## config.mk

```make
export PLATFORM = ihp-sg13g2
export DESIGN_NAME = pc_fetch_unit
export DESIGN_NICKNAME = d
export VERILOG_FILES = /design/src/rtl/pc_fetch_unit.sv
export SDC_FILE = /design/constraint.sdc
export NUM_CORES = 1
export LEC_CHECK = 0
export BUFFER_PORTS_ARGS = -buffer_cell sg13g2_buf_2
export CAP_MARGIN = 20
export CORE_MARGIN = 20
export CORE_UTILIZATION = 57
export CTS_CLUSTER_DIAMETER = 100
export DETAILED_ROUTE_END_ITERATION = 8
export PLACE_DENSITY = 0.92
export REMOVE_ABC_BUFFERS = 1
export SLEW_MARGIN = 25
export SYNTH_ARGS = -nofsm -noshare
export SYNTH_HDL_FRONTEND = slang
export SYNTH_SLANG_ARGS = --single-unit
```

## constraint.sdc

```tcl
create_clock -name clk -period 8.5 [get_ports clk]
set_input_delay 2.125 -clock clk [delete_from_list [all_inputs] [get_ports clk]]
set_output_delay 2.125 -clock clk [all_outputs]
set_load 0.1 [all_outputs]
```

## src/rtl/pc_fetch_unit.sv

```systemverilog
// pc_fetch_unit: program counter and instruction-fetch stage of the unpipelined core.
// It holds the PC and fetches one word over a req/ack handshake. The word is held
// for decode/execute. On instr_done the next PC is selected with this priority:
// register target, then jump target, then branch target, then PC+4.
// Optional macro PC_ALIGN_CHECK_EN: a misaligned target redirects to EXC_VECTOR
// and pulses misalign_err. Without it, target bits [1:0] are cleared before loading.
module pc_fetch_unit #(
   parameter logic [31:0] RESET_VECTOR = 32'h0000_0000,
   parameter logic [31:0] EXC_VECTOR   = 32'h0000_0080
) (
   input  logic        clk,
   input  logic        rst,
   output logic        imem_req,
   output logic [31:0] imem_addr,
   input  logic        imem_ack,
   input  logic [31:0] imem_rdata,
   output logic [31:0] instr,
   output logic        instr_valid,
   input  logic        instr_done,
   input  logic        branch_taken,
   input  logic [31:0] branch_offset,
   input  logic        jump,
   input  logic [25:0] jump_index,
   input  logic        jump_reg,
   input  logic [31:0] jump_reg_addr,
   output logic [31:0] pc,
   output logic [31:0] pc_plus4,
   output logic [31:0] retired_count,
   output logic        misalign_err
);

   localparam logic [0:0] ST_FETCH = 1'b0;
   localparam logic [0:0] ST_EXEC  = 1'b1;

   logic [0:0]  state_q, state_d;
   logic [31:0] pc_q, pc_d;
   logic [31:0] instr_q, instr_d;
   logic        instr_valid_q, instr_valid_d;
   logic [31:0] retired_q, retired_d;
   logic        misalign_q, misalign_d;
   logic [31:0] next_pc;

`ifndef PC_ALIGN_CHECK_EN
   // The exception vector is only meaningful when alignment checking is built in.
   logic unused_exc_vector;
   assign unused_exc_vector = ^EXC_VECTOR;
`endif

   assign pc_plus4 = pc_q + 32'd4;

   // Next-PC candidate selection; the highest-priority source wins silently.
   always_comb begin
      next_pc = pc_plus4;
      if (jump_reg) begin
         next_pc = jump_reg_addr;
      end else if (jump) begin
         next_pc = {pc_plus4[31:28], jump_index, 2'b00};
      end else if (branch_taken) begin
         next_pc = pc_plus4 + branch_offset;
      end
   end

   // Fetch/execute sequencing and the next-state values of every register.
   always_comb begin
      state_d       = state_q;
      pc_d          = pc_q;
      instr_d       = instr_q;
      instr_valid_d = instr_valid_q;
      retired_d     = retired_q;
      misalign_d    = 1'b0;
      if (state_q == ST_FETCH) begin
         if (imem_ack) begin
            instr_d       = imem_rdata;
            instr_valid_d = 1'b1;
            state_d       = ST_EXEC;
         end
      end else begin
         if (instr_done) begin
            instr_valid_d = 1'b0;
            retired_d     = retired_q + 32'd1;
            state_d       = ST_FETCH;
`ifdef PC_ALIGN_CHECK_EN
            if (next_pc[1:0] != 2'b00) begin
               pc_d       = EXC_VECTOR;
               misalign_d = 1'b1;
            end else begin
               pc_d = next_pc;
            end
`else
            pc_d = next_pc & ~32'h0000_0003;
`endif
         end
      end
   end

   // State registers; reset has priority and abandons any outstanding fetch.
   always_ff @(posedge clk) begin
      if (rst) begin
         state_q       <= ST_FETCH;
         pc_q          <= RESET_VECTOR;
         instr_q       <= 32'd0;
         instr_valid_q <= 1'b0;
         retired_q     <= 32'd0;
         misalign_q    <= 1'b0;
      end else begin
         state_q       <= state_d;
         pc_q          <= pc_d;
         instr_q       <= instr_d;
         instr_valid_q <= instr_valid_d;
         retired_q     <= retired_d;
         misalign_q    <= misalign_d;
      end
   end

   assign imem_req      = (state_q == ST_FETCH);
   assign imem_addr     = pc_q;
   assign pc            = pc_q;
   assign instr         = instr_q;
   assign instr_valid   = instr_valid_q;
   assign retired_count = retired_q;
   assign misalign_err  = misalign_q;

endmodule

```

==> results.sh, run 1 <==
export IMPL_run_status="finished with violations"
export IMPL_violations_in_the_final_reports="fanout limit"
export IMPL_crit_path_max_incr_delay_ns=0.49
export IMPL_layout_nets=1676
export IMPL_cts_sinks=96
export IMPL_grt_most_used_layer="Metal2"
export IMPL_timing_critical_path_cells="nand4_1 -> nor3_2 -> and4_1 -> nand4_1 -> nor2_1 -> nand2_1 -> xor2_1 -> inv_1 -> buf_2"
export IMPL_required_ns=6.38
export IMPL_detail_route_antenna_nets=0
export IMPL_wire_per_inst_um=26.3
export IMPL_worst_slew_margin_rel=0.788
export IMPL_grt_pass1_vias=8781
export IMPL_cellLeakagePower_nw=568
export IMPL_p_switching_mw=0.344
export IMPL_power_switching_fraction=0.259
export IMPL_htree_num_levels=4
export IMPL_antenna_diode_count=0
export IMPL_postSynth_topFlopCell="dfrbpq_1"
export IMPL_synth_commonest_cells="nand2_1 (206), a21oi_1 (127), buf_1 (116)"
export IMPL_core_area_mm2=0.0258
export IMPL_worst_setup_hold_path_clk_slew_ns=0.03
export IMPL_syn_area_per_cell_um2=12.6
export IMPL_power_dens_cells_mw_per_mm2=71.6
export IMPL_synth_warnings=1
export IMPL_grt_antenna_before_repair=0
export IMPL_synth_largest_area_cell="dfrbpq_1"
export IMPL_syn_instance_count=1199
export IMPL_floorplan_die_width_um=203
export IMPL_internal_power_mw=0.983
export IMPL_fanout_violations=1
export IMPL_share_seq_of_total_power=0.482
export IMPL_die_area_mm2=0.0411
export IMPL_max_vdd_ir_drop_mv=2.17
export IMPL_achievable_frequency_mhz=201
export IMPL_buffer_and_inverter_count_on_the_worst_path=2
export IMPL_wire_length_of_the_first_global_routing_pass_um=61600
export IMPL_post_route_cells_drive_above_1_share=0.203
export IMPL_layout_worst_path_cycle_share=0.585
export IMPL_dp_hpwl_um=32600
export IMPL_timing_critical_path_arrival_ns=2.85
export IMPL_synth_largest_type_area_fraction=0.312
export IMPL_rows=42
export IMPL_design_portCount=292
export IMPL_post_route_wl_um=40700
export IMPL_worst_setup_path_end_kind="primary output"
export IMPL_tightestPinTransition_ns=0.531
export IMPL_critPathMostFrequentCell="nand4_1"
export IMPL_cp_start_kind="register"
export IMPL_synthDistinctLibCells=38
export IMPL_start_util=0.585
export IMPL_synthesis_area_mm2=0.0151
export IMPL_skew_final_ns=0.00991
export IMPL_setup_tns_final_ns=0
export IMPL_clk_latency_ns=0.30
export IMPL_post_synth_main_area_contributors="dfrbpq_1 (31%), nand2_1 (9.9%), a21oi_1 (7.6%)"
export IMPL_post_cts_hold_buffer_count=0
export IMPL_synth_most_common_cell="nand2_1"
export IMPL_area_growth_pct=23.0
export IMPL_grt_usage=0.129
export IMPL_finalMaxSlewViolations=0
export IMPL_final_instance_count_excl_fill=1545
export IMPL_setup_slack_ns=3.52
export IMPL_drt_pass1_iterations=5
export IMPL_number_of_fill_cells=1216
export IMPL_grt_use_metal4=0.00494
export IMPL_vias_per_cell=6.00
export IMPL_drt_iter0_markers=776
export IMPL_post_route_min_period_ns=4.98
export IMPL_power_clock_fraction=0.320
export IMPL_setup_worst_path_class="register to primary output"
export IMPL_worst_setup_path_startpoint="imem_addr[2]$_SDFFE_PP0P_"
export IMPL_grt_util_metal3=0.194
export IMPL_cts_buffers_inserted=17
export IMPL_hold_start="instr[13]$_SDFFE_PP0P_"
export IMPL_die_h_um=203
export IMPL_ctsLongestPathBuffers=2
export IMPL_gp_routability_congestion=0.634
export IMPL_grt_remaining_overflow=0
export IMPL_post_cts_setup_buffers=0
export IMPL_yosys_register_bits=96
export IMPL_root_buffer="buf_8"
export IMPL_tapcell_inserted=0
export IMPL_use_metal2=0.332
export IMPL_critical_path_top_delay_family="simple AND/OR/NAND/NOR gates"
export IMPL_place_ws_ns=3.43
export IMPL_placedCellCount=1528
export IMPL_setup_repair_after_global_routing_missed_its_margin="no"
export IMPL_via_count=9270
export IMPL_maxCapViolations=0
export IMPL_finalSetupViolations=0
export IMPL_grt_max_degree=17
export IMPL_tritoncts_clock_tree="built"
export IMPL_synth_seq_area_share=0.312
export IMPL_combPwrFrac=0.199
export IMPL_min_delay_path_class="register to register"
export IMPL_critical_path_peak_fanout=8
export IMPL_r2r_start="imem_addr[2]$_SDFFE_PP0P_"
export IMPL_drc=0
export IMPL_critPathSlowestCell="nand4_1"
export IMPL_cts_resized=0
export IMPL_finalHoldViolations=0
export IMPL_io_buffers=280
==> logic make-up (layout without fill, tap and decap cells) <==
group	count (synthesis)	count (layout)	share of synthesized area
simple gates	495	495	0.279
xor+xnor	118	118	0.114
buf+inv	200	445	0.102
mux	13	13	0.0156
other cells	2	103	0.000963
flops	96	96	0.312
compound gates	275	275	0.178
==> worst reg2reg max path: cells and delay by family (launching register included) <==
family | cells | stage delay, ns
buffers and inverters | 1 | 0.24
and+or+nand+nor | 6 | 1.38
xor gates and xnor gates | 3 | 0.51
DFF | 1 | 0.27
AOI/OAI and AO/OA | 8 | 1.29
==> final cells by class <==
cell class / count / area (µm²) / area share
clock buffers: 17 / 749 / 0.0404
inverters: 58 / 319 / 0.0172
multi-input cells: 901 / 8830 / 0.476
flip-flops and latches: 96 / 4700 / 0.254
tie cells: 103 / 748 / 0.0403
repair buffers: 370 / 3190 / 0.172
==> routing by layer <==
layer	part of all wire	wire (µm)
Metal2	0.51	20700
Metal3	0.43	17500
Metal4	0.059	2420
Metal5	0.000049	2
==> state kept, by name, indices dropped and copies added (netlist names) <==
signal / flops
imem_addr: 30
instr: 32
state_q: 1
retired_count: 32
instr_valid: 1
==> per-stage QoR <==
stage	hold slack, ns	util	power [mW]	instance area, µm²
5_1_grt	0.316	0.720	1.37	18500
3_5_place_dp	0.293	0.691	0.902	17800
6_report	0.300	0.720	1.33	18500
3_3_place_gp	0.286	0.691	0.896	17800
4_1_cts	0.303	0.720	1.33	18500
2_1_floorplan	0.304	-	0.819	14600
==> final timing paths <==
check | endpoint | slack [ns] | cells after the start
worst min register to register | instr[13]$_SDFFE_PP0P_ | 0.30 | 2
worst max-delay path | pc_plus4[30] | 3.52 | 9
worst max register to register | imem_addr[31]$_SDFFE_PP0P_ | 4.68 | 18
worst min-delay path | instr[13]$_SDFFE_PP0P_ | 0.30 | 2
==> power by group through the flow <==
stage	registers (mW)	logic [mW]	clock network, mW
after CTS	0.639	0.260	0.428
final	0.639	0.264	0.424
after global routing	0.640	0.280	0.446
after global placement	0.644	0.252	0
after floorplan	0.713	0.106	0
after detailed placement	0.644	0.257	0
==> layout by cell type, fill, tap and decap left out, types with 6 or more instances in the layout <==
master,instances
xor2_1,41
and2_1,19
buf_2,280
tiehi,96
and4_1,7
nor2_1,108
a221oi_1,18
nor2b_1,6
o21ai_1,101
nand2_1,206
dfrbpq_1,96
a22oi_1,11
and3_1,15
a21oi_1,127
nand3_1,34
or2_1,7
nand4_1,21
inv_1,56
nor4_1,11
a21o_1,17
nand2b_1,13
mux2_1,13
nor3_1,25
xnor2_1,77
tielo,7
buf_16,16
buf_1,90
No activity file was read; power rests on OpenSTA's default activity.
==> inputs of run 2 (changes only) <==
Settings changed: CORE_UTILIZATION 57 to 49, PLACE_DENSITY 0.92 to 0.84.
Clock period 8.5 ns to 4.3 ns, I/O delays scaled along.
==> results.sh, run 2 (synthesis results as in run 1) <==
export IMPL_run_status="finished with violations"
export IMPL_violations_in_the_final_reports="fanout limit"
export IMPL_worst_setup_path_end_kind="primary output"
export IMPL_critical_path_peak_fanout=8
export IMPL_achievable_frequency_mhz=260
export IMPL_tritoncts_clock_tree="built"
export IMPL_worst_setup_hold_path_clk_slew_ns=0.03
export IMPL_drt_pass1_iterations=4
export IMPL_floorplan_die_width_um=215
export IMPL_power_dens_cells_mw_per_mm2=141
export IMPL_post_route_min_period_ns=3.85
export IMPL_area_growth_pct=22.9
export IMPL_skew_final_ns=0.0219
export IMPL_cp_start_kind="register"
export IMPL_timing_critical_path_arrival_ns=2.77
export IMPL_grt_remaining_overflow=0
export IMPL_finalHoldViolations=0
export IMPL_mostFrequentLayoutCell="buf_2"
export IMPL_cellLeakagePower_nw=802
export IMPL_holdWs_ns=0.297
export IMPL_postPlaceCellArea_mm2=0.0178
export IMPL_setup_repair_after_global_routing_missed_its_margin="no"
export IMPL_setup_worst_path_class="register to primary output"
export IMPL_via_count=8834
export IMPL_dp_hpwl_um=32500
export IMPL_die_h_um=215
export IMPL_finalSetupViolations=0
export IMPL_max_vdd_ir_drop_mv=9.41
export IMPL_cts_resized=0
export IMPL_number_of_fill_cells=1620
export IMPL_design_portCount=292
export IMPL_cts_sinks=96
export IMPL_htree_num_levels=4
export IMPL_drt_iter0_markers=520
export IMPL_tightestPinTransition_ns=0.338
export IMPL_final_cell_mix="buf_2 (280), nand2_1 (206), a21oi_1 (127), nor2_1 (108), o21ai_1 (101)"
export IMPL_r2r_start="imem_addr[2]$_SDFFE_PP0P_"
export IMPL_worst_r2r_dst="imem_addr[31]$_SDFFE_PP0P_"
export IMPL_layout_worst_path_cycle_share=0.894
export IMPL_worst_slew_margin_rel=0.865
export IMPL_post_cts_hold_buffer_count=0
export IMPL_fanout_violations=1
export IMPL_post_cts_setup_buffers=0
export IMPL_setup_reg_to_reg_worst_slack_ns=0.82
export IMPL_tapcell_inserted=0
export IMPL_antenna_diode_count=0
export IMPL_rows=45
export IMPL_wire_length_of_the_first_global_routing_pass_um=58200
export IMPL_grt_antenna_before_repair=0
export IMPL_wire_per_inst_um=25.1
export IMPL_post_route_wl_um=38800
export IMPL_die_area_mm2=0.0464
export IMPL_io_buffers=280
export IMPL_maxCapViolations=0
export IMPL_final_instance_count_excl_fill=1543
export IMPL_core_area_mm2=0.0298
export IMPL_post_route_cells_drive_above_1_share=0.203
export IMPL_setup_tns_final_ns=0
export IMPL_grt_usage=0.108
export IMPL_grt_pass1_vias=8662
export IMPL_vias_per_cell=5.73
export IMPL_cts_buffers_inserted=17
export IMPL_layout_nets=1674
export IMPL_gp_routability_congestion=0.623
export IMPL_root_buffer="buf_8"
export IMPL_required_ns=3.22
export IMPL_clk_latency_ns=0.31
export IMPL_place_ws_ns=0.294
export IMPL_drc=0
export IMPL_final_design_area_no_fill_mm2=0.0185
export IMPL_hold_start="instr[11]$_SDFFE_PP0P_"
export IMPL_finalMaxSlewViolations=0
export IMPL_setup_slack_ns=0.454
export IMPL_grt_max_degree=17
export IMPL_min_delay_path_class="register to register"
export IMPL_detail_route_antenna_nets=0
export IMPL_placedCellCount=1526
export IMPL_worst_setup_path_endpoint="pc_plus4[30]"
export IMPL_ctsLongestPathBuffers=2
export IMPL_start_util=0.506
export IMPL_worst_setup_path_startpoint="imem_addr[2]$_SDFFE_PP0P_"
export IMPL_r2r_cells=18
-- run 2: power breakdown --
group	switching [mW]	internal, mW
Clock	0.274	0.557
Sequential	0.0172	1.25
Combinational	0.375	0.140
Total	0.666	1.94
-- run 2: layer usage --
metal   up-vias  wire [µm]  GRT usage
Metal3      218      18000      0.181
Metal4        2       1400    0.00365
Metal1     4615          -          -
Metal5        -         12          0
Metal2     3999      19300      0.257
-- run 2: metrics by stage --
step | power [mW] | util
after floorplan | 1.62 | -
after global placement | 1.77 | 0.597
after detailed placement | 1.78 | 0.597
after CTS | 2.62 | 0.622
after global routing | 2.69 | 0.622
final | 2.61 | 0.622
-- run 2: worst min path at each step --
stage,to,slack (ns),cells after the start
2_1_floorplan,state_q$_SDFF_PP0_,0.30,2
3_3_place_gp,instr[13]$_SDFFE_PP0P_,0.29,2
3_5_place_dp,instr[8]$_SDFFE_PP0P_,0.29,2
4_1_cts,instr[28]$_SDFFE_PP0P_,0.30,2
5_1_grt,instr[28]$_SDFFE_PP0P_,0.31,2
6_report,instr[11]$_SDFFE_PP0P_,0.30,2
-- run 2: layout make-up --
cell class / instances / area (µm²) / area share
flip-flops and latches: 96 / 4700 / 0.254
inverters: 58 / 319 / 0.0172
tie cells: 103 / 748 / 0.0403
clock buffers: 17 / 749 / 0.0404
repair buffers: 368 / 3180 / 0.172
multi-input cells: 901 / 8830 / 0.477
-- run 2: critical path, stage by stage (launching register included) --
cell,delay (ns)
dfrbpq_1,0.25
nand4_1,0.23
buf_1,0.22
nor3_2,0.28
and4_1,0.33
nand4_1,0.28
nor2_1,0.23
nand2_1,0.11
xor2_1,0.19
inv_1,0.14
buf_2,0.23
==> inputs of run 3 (changes only) <==
Clock period 4.3 ns to 3.17 ns, I/O delays scaled along.
==> results.sh, run 3 (synthesis results as in run 1) <==
export IMPL_root_buffer="buf_8"
export IMPL_finalHoldViolations=0
export IMPL_cellLeakagePower_nw=760
export IMPL_final_core_utilization=0.650
export IMPL_io_buffers=280
export IMPL_setup_repair_after_global_routing_missed_its_margin="yes"
export IMPL_final_cell_mix="buf_2 (280), nand2_1 (206), buf_1 (166), a21oi_1 (124), nor2_1 (107)"
export IMPL_setup_tns_final_ns=0
export IMPL_die_area_mm2=0.0464
export IMPL_run_status="finished with violations"
export IMPL_rows=45
export IMPL_maxCapViolations=0
export IMPL_grt_usage=0.113
export IMPL_tightestPinTransition_ns=0.346
export IMPL_via_count=9305
export IMPL_required_ns=3.33
export IMPL_tritoncts_clock_tree="built"
export IMPL_core_area_mm2=0.0298
export IMPL_postPlaceCellArea_mm2=0.0184
export IMPL_grt_antenna_before_repair=0
export IMPL_number_of_fill_cells=1590
export IMPL_start_util=0.506
export IMPL_power_dens_cells_mw_per_mm2=185
export IMPL_vias_per_cell=5.71
export IMPL_cts_buffers_inserted=17
export IMPL_area_growth_pct=28.5
export IMPL_grt_max_degree=17
export IMPL_grt_remaining_overflow=0
export IMPL_antenna_diode_count=0
export IMPL_htree_num_levels=4
export IMPL_worst_slew_margin_rel=0.862
export IMPL_finalSetupViolations=0
export IMPL_worst_setup_path_end_kind="register"
export IMPL_layout_worst_path_cycle_share=0.998
export IMPL_final_design_area_no_fill_mm2=0.0194
export IMPL_wire_per_inst_um=25.1
export IMPL_wire_length_of_the_first_global_routing_pass_um=60800
export IMPL_metal2Wirelength_um=20200
export IMPL_critical_path_peak_fanout=4
export IMPL_grt_pass1_vias=8981
export IMPL_route_metal3_wl_um=18700
export IMPL_max_vdd_ir_drop_mv=7.74
export IMPL_worst_setup_hold_path_clk_slew_ns=0.03
export IMPL_floorplan_die_width_um=215
export IMPL_use_metal2=0.274
export IMPL_design_portCount=292
export IMPL_setup_worst_path_class="input port to register"
export IMPL_post_route_cells_drive_above_1_share=0.202
export IMPL_min_delay_path_class="register to register"
export IMPL_gp_routability_congestion=0.630
export IMPL_ctsLongestPathBuffers=2
export IMPL_cts_sinks=96
export IMPL_detail_route_antenna_nets=0
export IMPL_post_route_wl_um=40900
export IMPL_routed_wl_metal4_um=1960
export IMPL_dp_hpwl_um=33700
export IMPL_drt_iter0_markers=673
export IMPL_tapcell_inserted=0
export IMPL_achievable_frequency_mhz=316
export IMPL_grt_most_used_layer="Metal2"
export IMPL_grt_util_metal3=0.185
export IMPL_cp_start_kind="input port"
export IMPL_clk_latency_ns=0.31
export IMPL_mostFrequentLayoutCell="buf_2"
export IMPL_timing_critical_path_arrival_ns=3.32
export IMPL_layout_nets=1760
export IMPL_drc=0
export IMPL_die_h_um=215
export IMPL_post_route_min_period_ns=3.16
export IMPL_drt_pass1_iterations=4
export IMPL_violations_in_the_final_reports="fanout limit"
export IMPL_finalMaxSlewViolations=0
export IMPL_skew_final_ns=0.0193
export IMPL_fanout_violations=1
export IMPL_grt_use_metal4=0.00278
export IMPL_placedCellCount=1602
export IMPL_final_instance_count_excl_fill=1629
==> run 3: changes by cell type in the layout (fill, tap and decap cells not counted), sizes merged <==
| cell | delta |
|---|---|
| buf | +86 |
==> run 3: final timing paths <==
| kind | from | endpoint | slack [ns] | depth (start not counted) |
|---|---|---|---|---|
| min reg2reg | instr[11]$_SDFFE_PP0P_ | instr[11]$_SDFFE_PP0P_ | 0.30 | 2 |
| min | instr[11]$_SDFFE_PP0P_ | instr[11]$_SDFFE_PP0P_ | 0.30 | 2 |
| max | branch_offset[2] | imem_addr[31]$_SDFFE_PP0P_ | 0.007 | 20 |
| max reg2reg | imem_addr[2]$_SDFFE_PP0P_ | imem_addr[31]$_SDFFE_PP0P_ | 0.06 | 20 |
==> run 3: final cells by class <==
| type | count | area (µm²) | area share |
|---|---|---|---|
| Timing Repair Buffer | 454 | 4000 | 0.207 |
| Inverter | 58 | 321 | 0.0166 |
| Sequential cell | 96 | 4700 | 0.243 |
| Multi-Input combinational cell | 901 | 8860 | 0.457 |
| Tie cell | 103 | 748 | 0.0386 |
| Clock buffer | 17 | 749 | 0.0387 |
==> run 3: metal layers <==
metal | vias to the layer above | part of all wire
Metal1 | 4781 | -
Metal2 | 4194 | 0.49
Metal3 | 330 | 0.46
Metal4 | 0 | 0.048
Metal5 | - | 0
==> run 3: stage by stage <==
stage	hold WS, ns	total power, mW	setup slack [ns]
final	0.296	3.58	0.00704
after global placement	0.285	2.42	-0.197
after detailed placement	0.292	2.44	-0.258
after global routing	0.313	3.69	-0.184
after floorplan	0.304	2.20	-1.74
after CTS	0.301	3.58	0.0124
==> run 3: report_power, final <==
group / internal [mW] / switching [mW]
combinational: 0.210 / 0.519
sequential: 1.69 / 0.0239
clock: 0.755 / 0.380
total: 2.66 / 0.924
==> run 3: worst max-delay path: stages <==
cell and delay, ns:
buf_16 0.06, buf_1 0.08, nor4_1 0.16, nor4_1 0.09, a221oi_1 0.24, nand4_1 0.20
nand4_1 0.13, a221oi_1 0.13, o21ai_1 0.12, buf_4 0.13, a21oi_2 0.07, o21ai_1 0.16
o21ai_1 0.14, a221oi_1 0.17, or3_1 0.16, nor4_2 0.06, nor4_2 0.15, xnor2_1 0.12
o21ai_1 0.09, a21oi_1 0.07
==> run 3: what timing repair did <==
item | 4_1_cts | 5_1_grt
endpoints found under the setup margin | 3 | 12
pin swaps | 1 | 23
setup buffers | 1 | 9
hold buffers | 0 | 0
gates resized for setup | 1 | 13
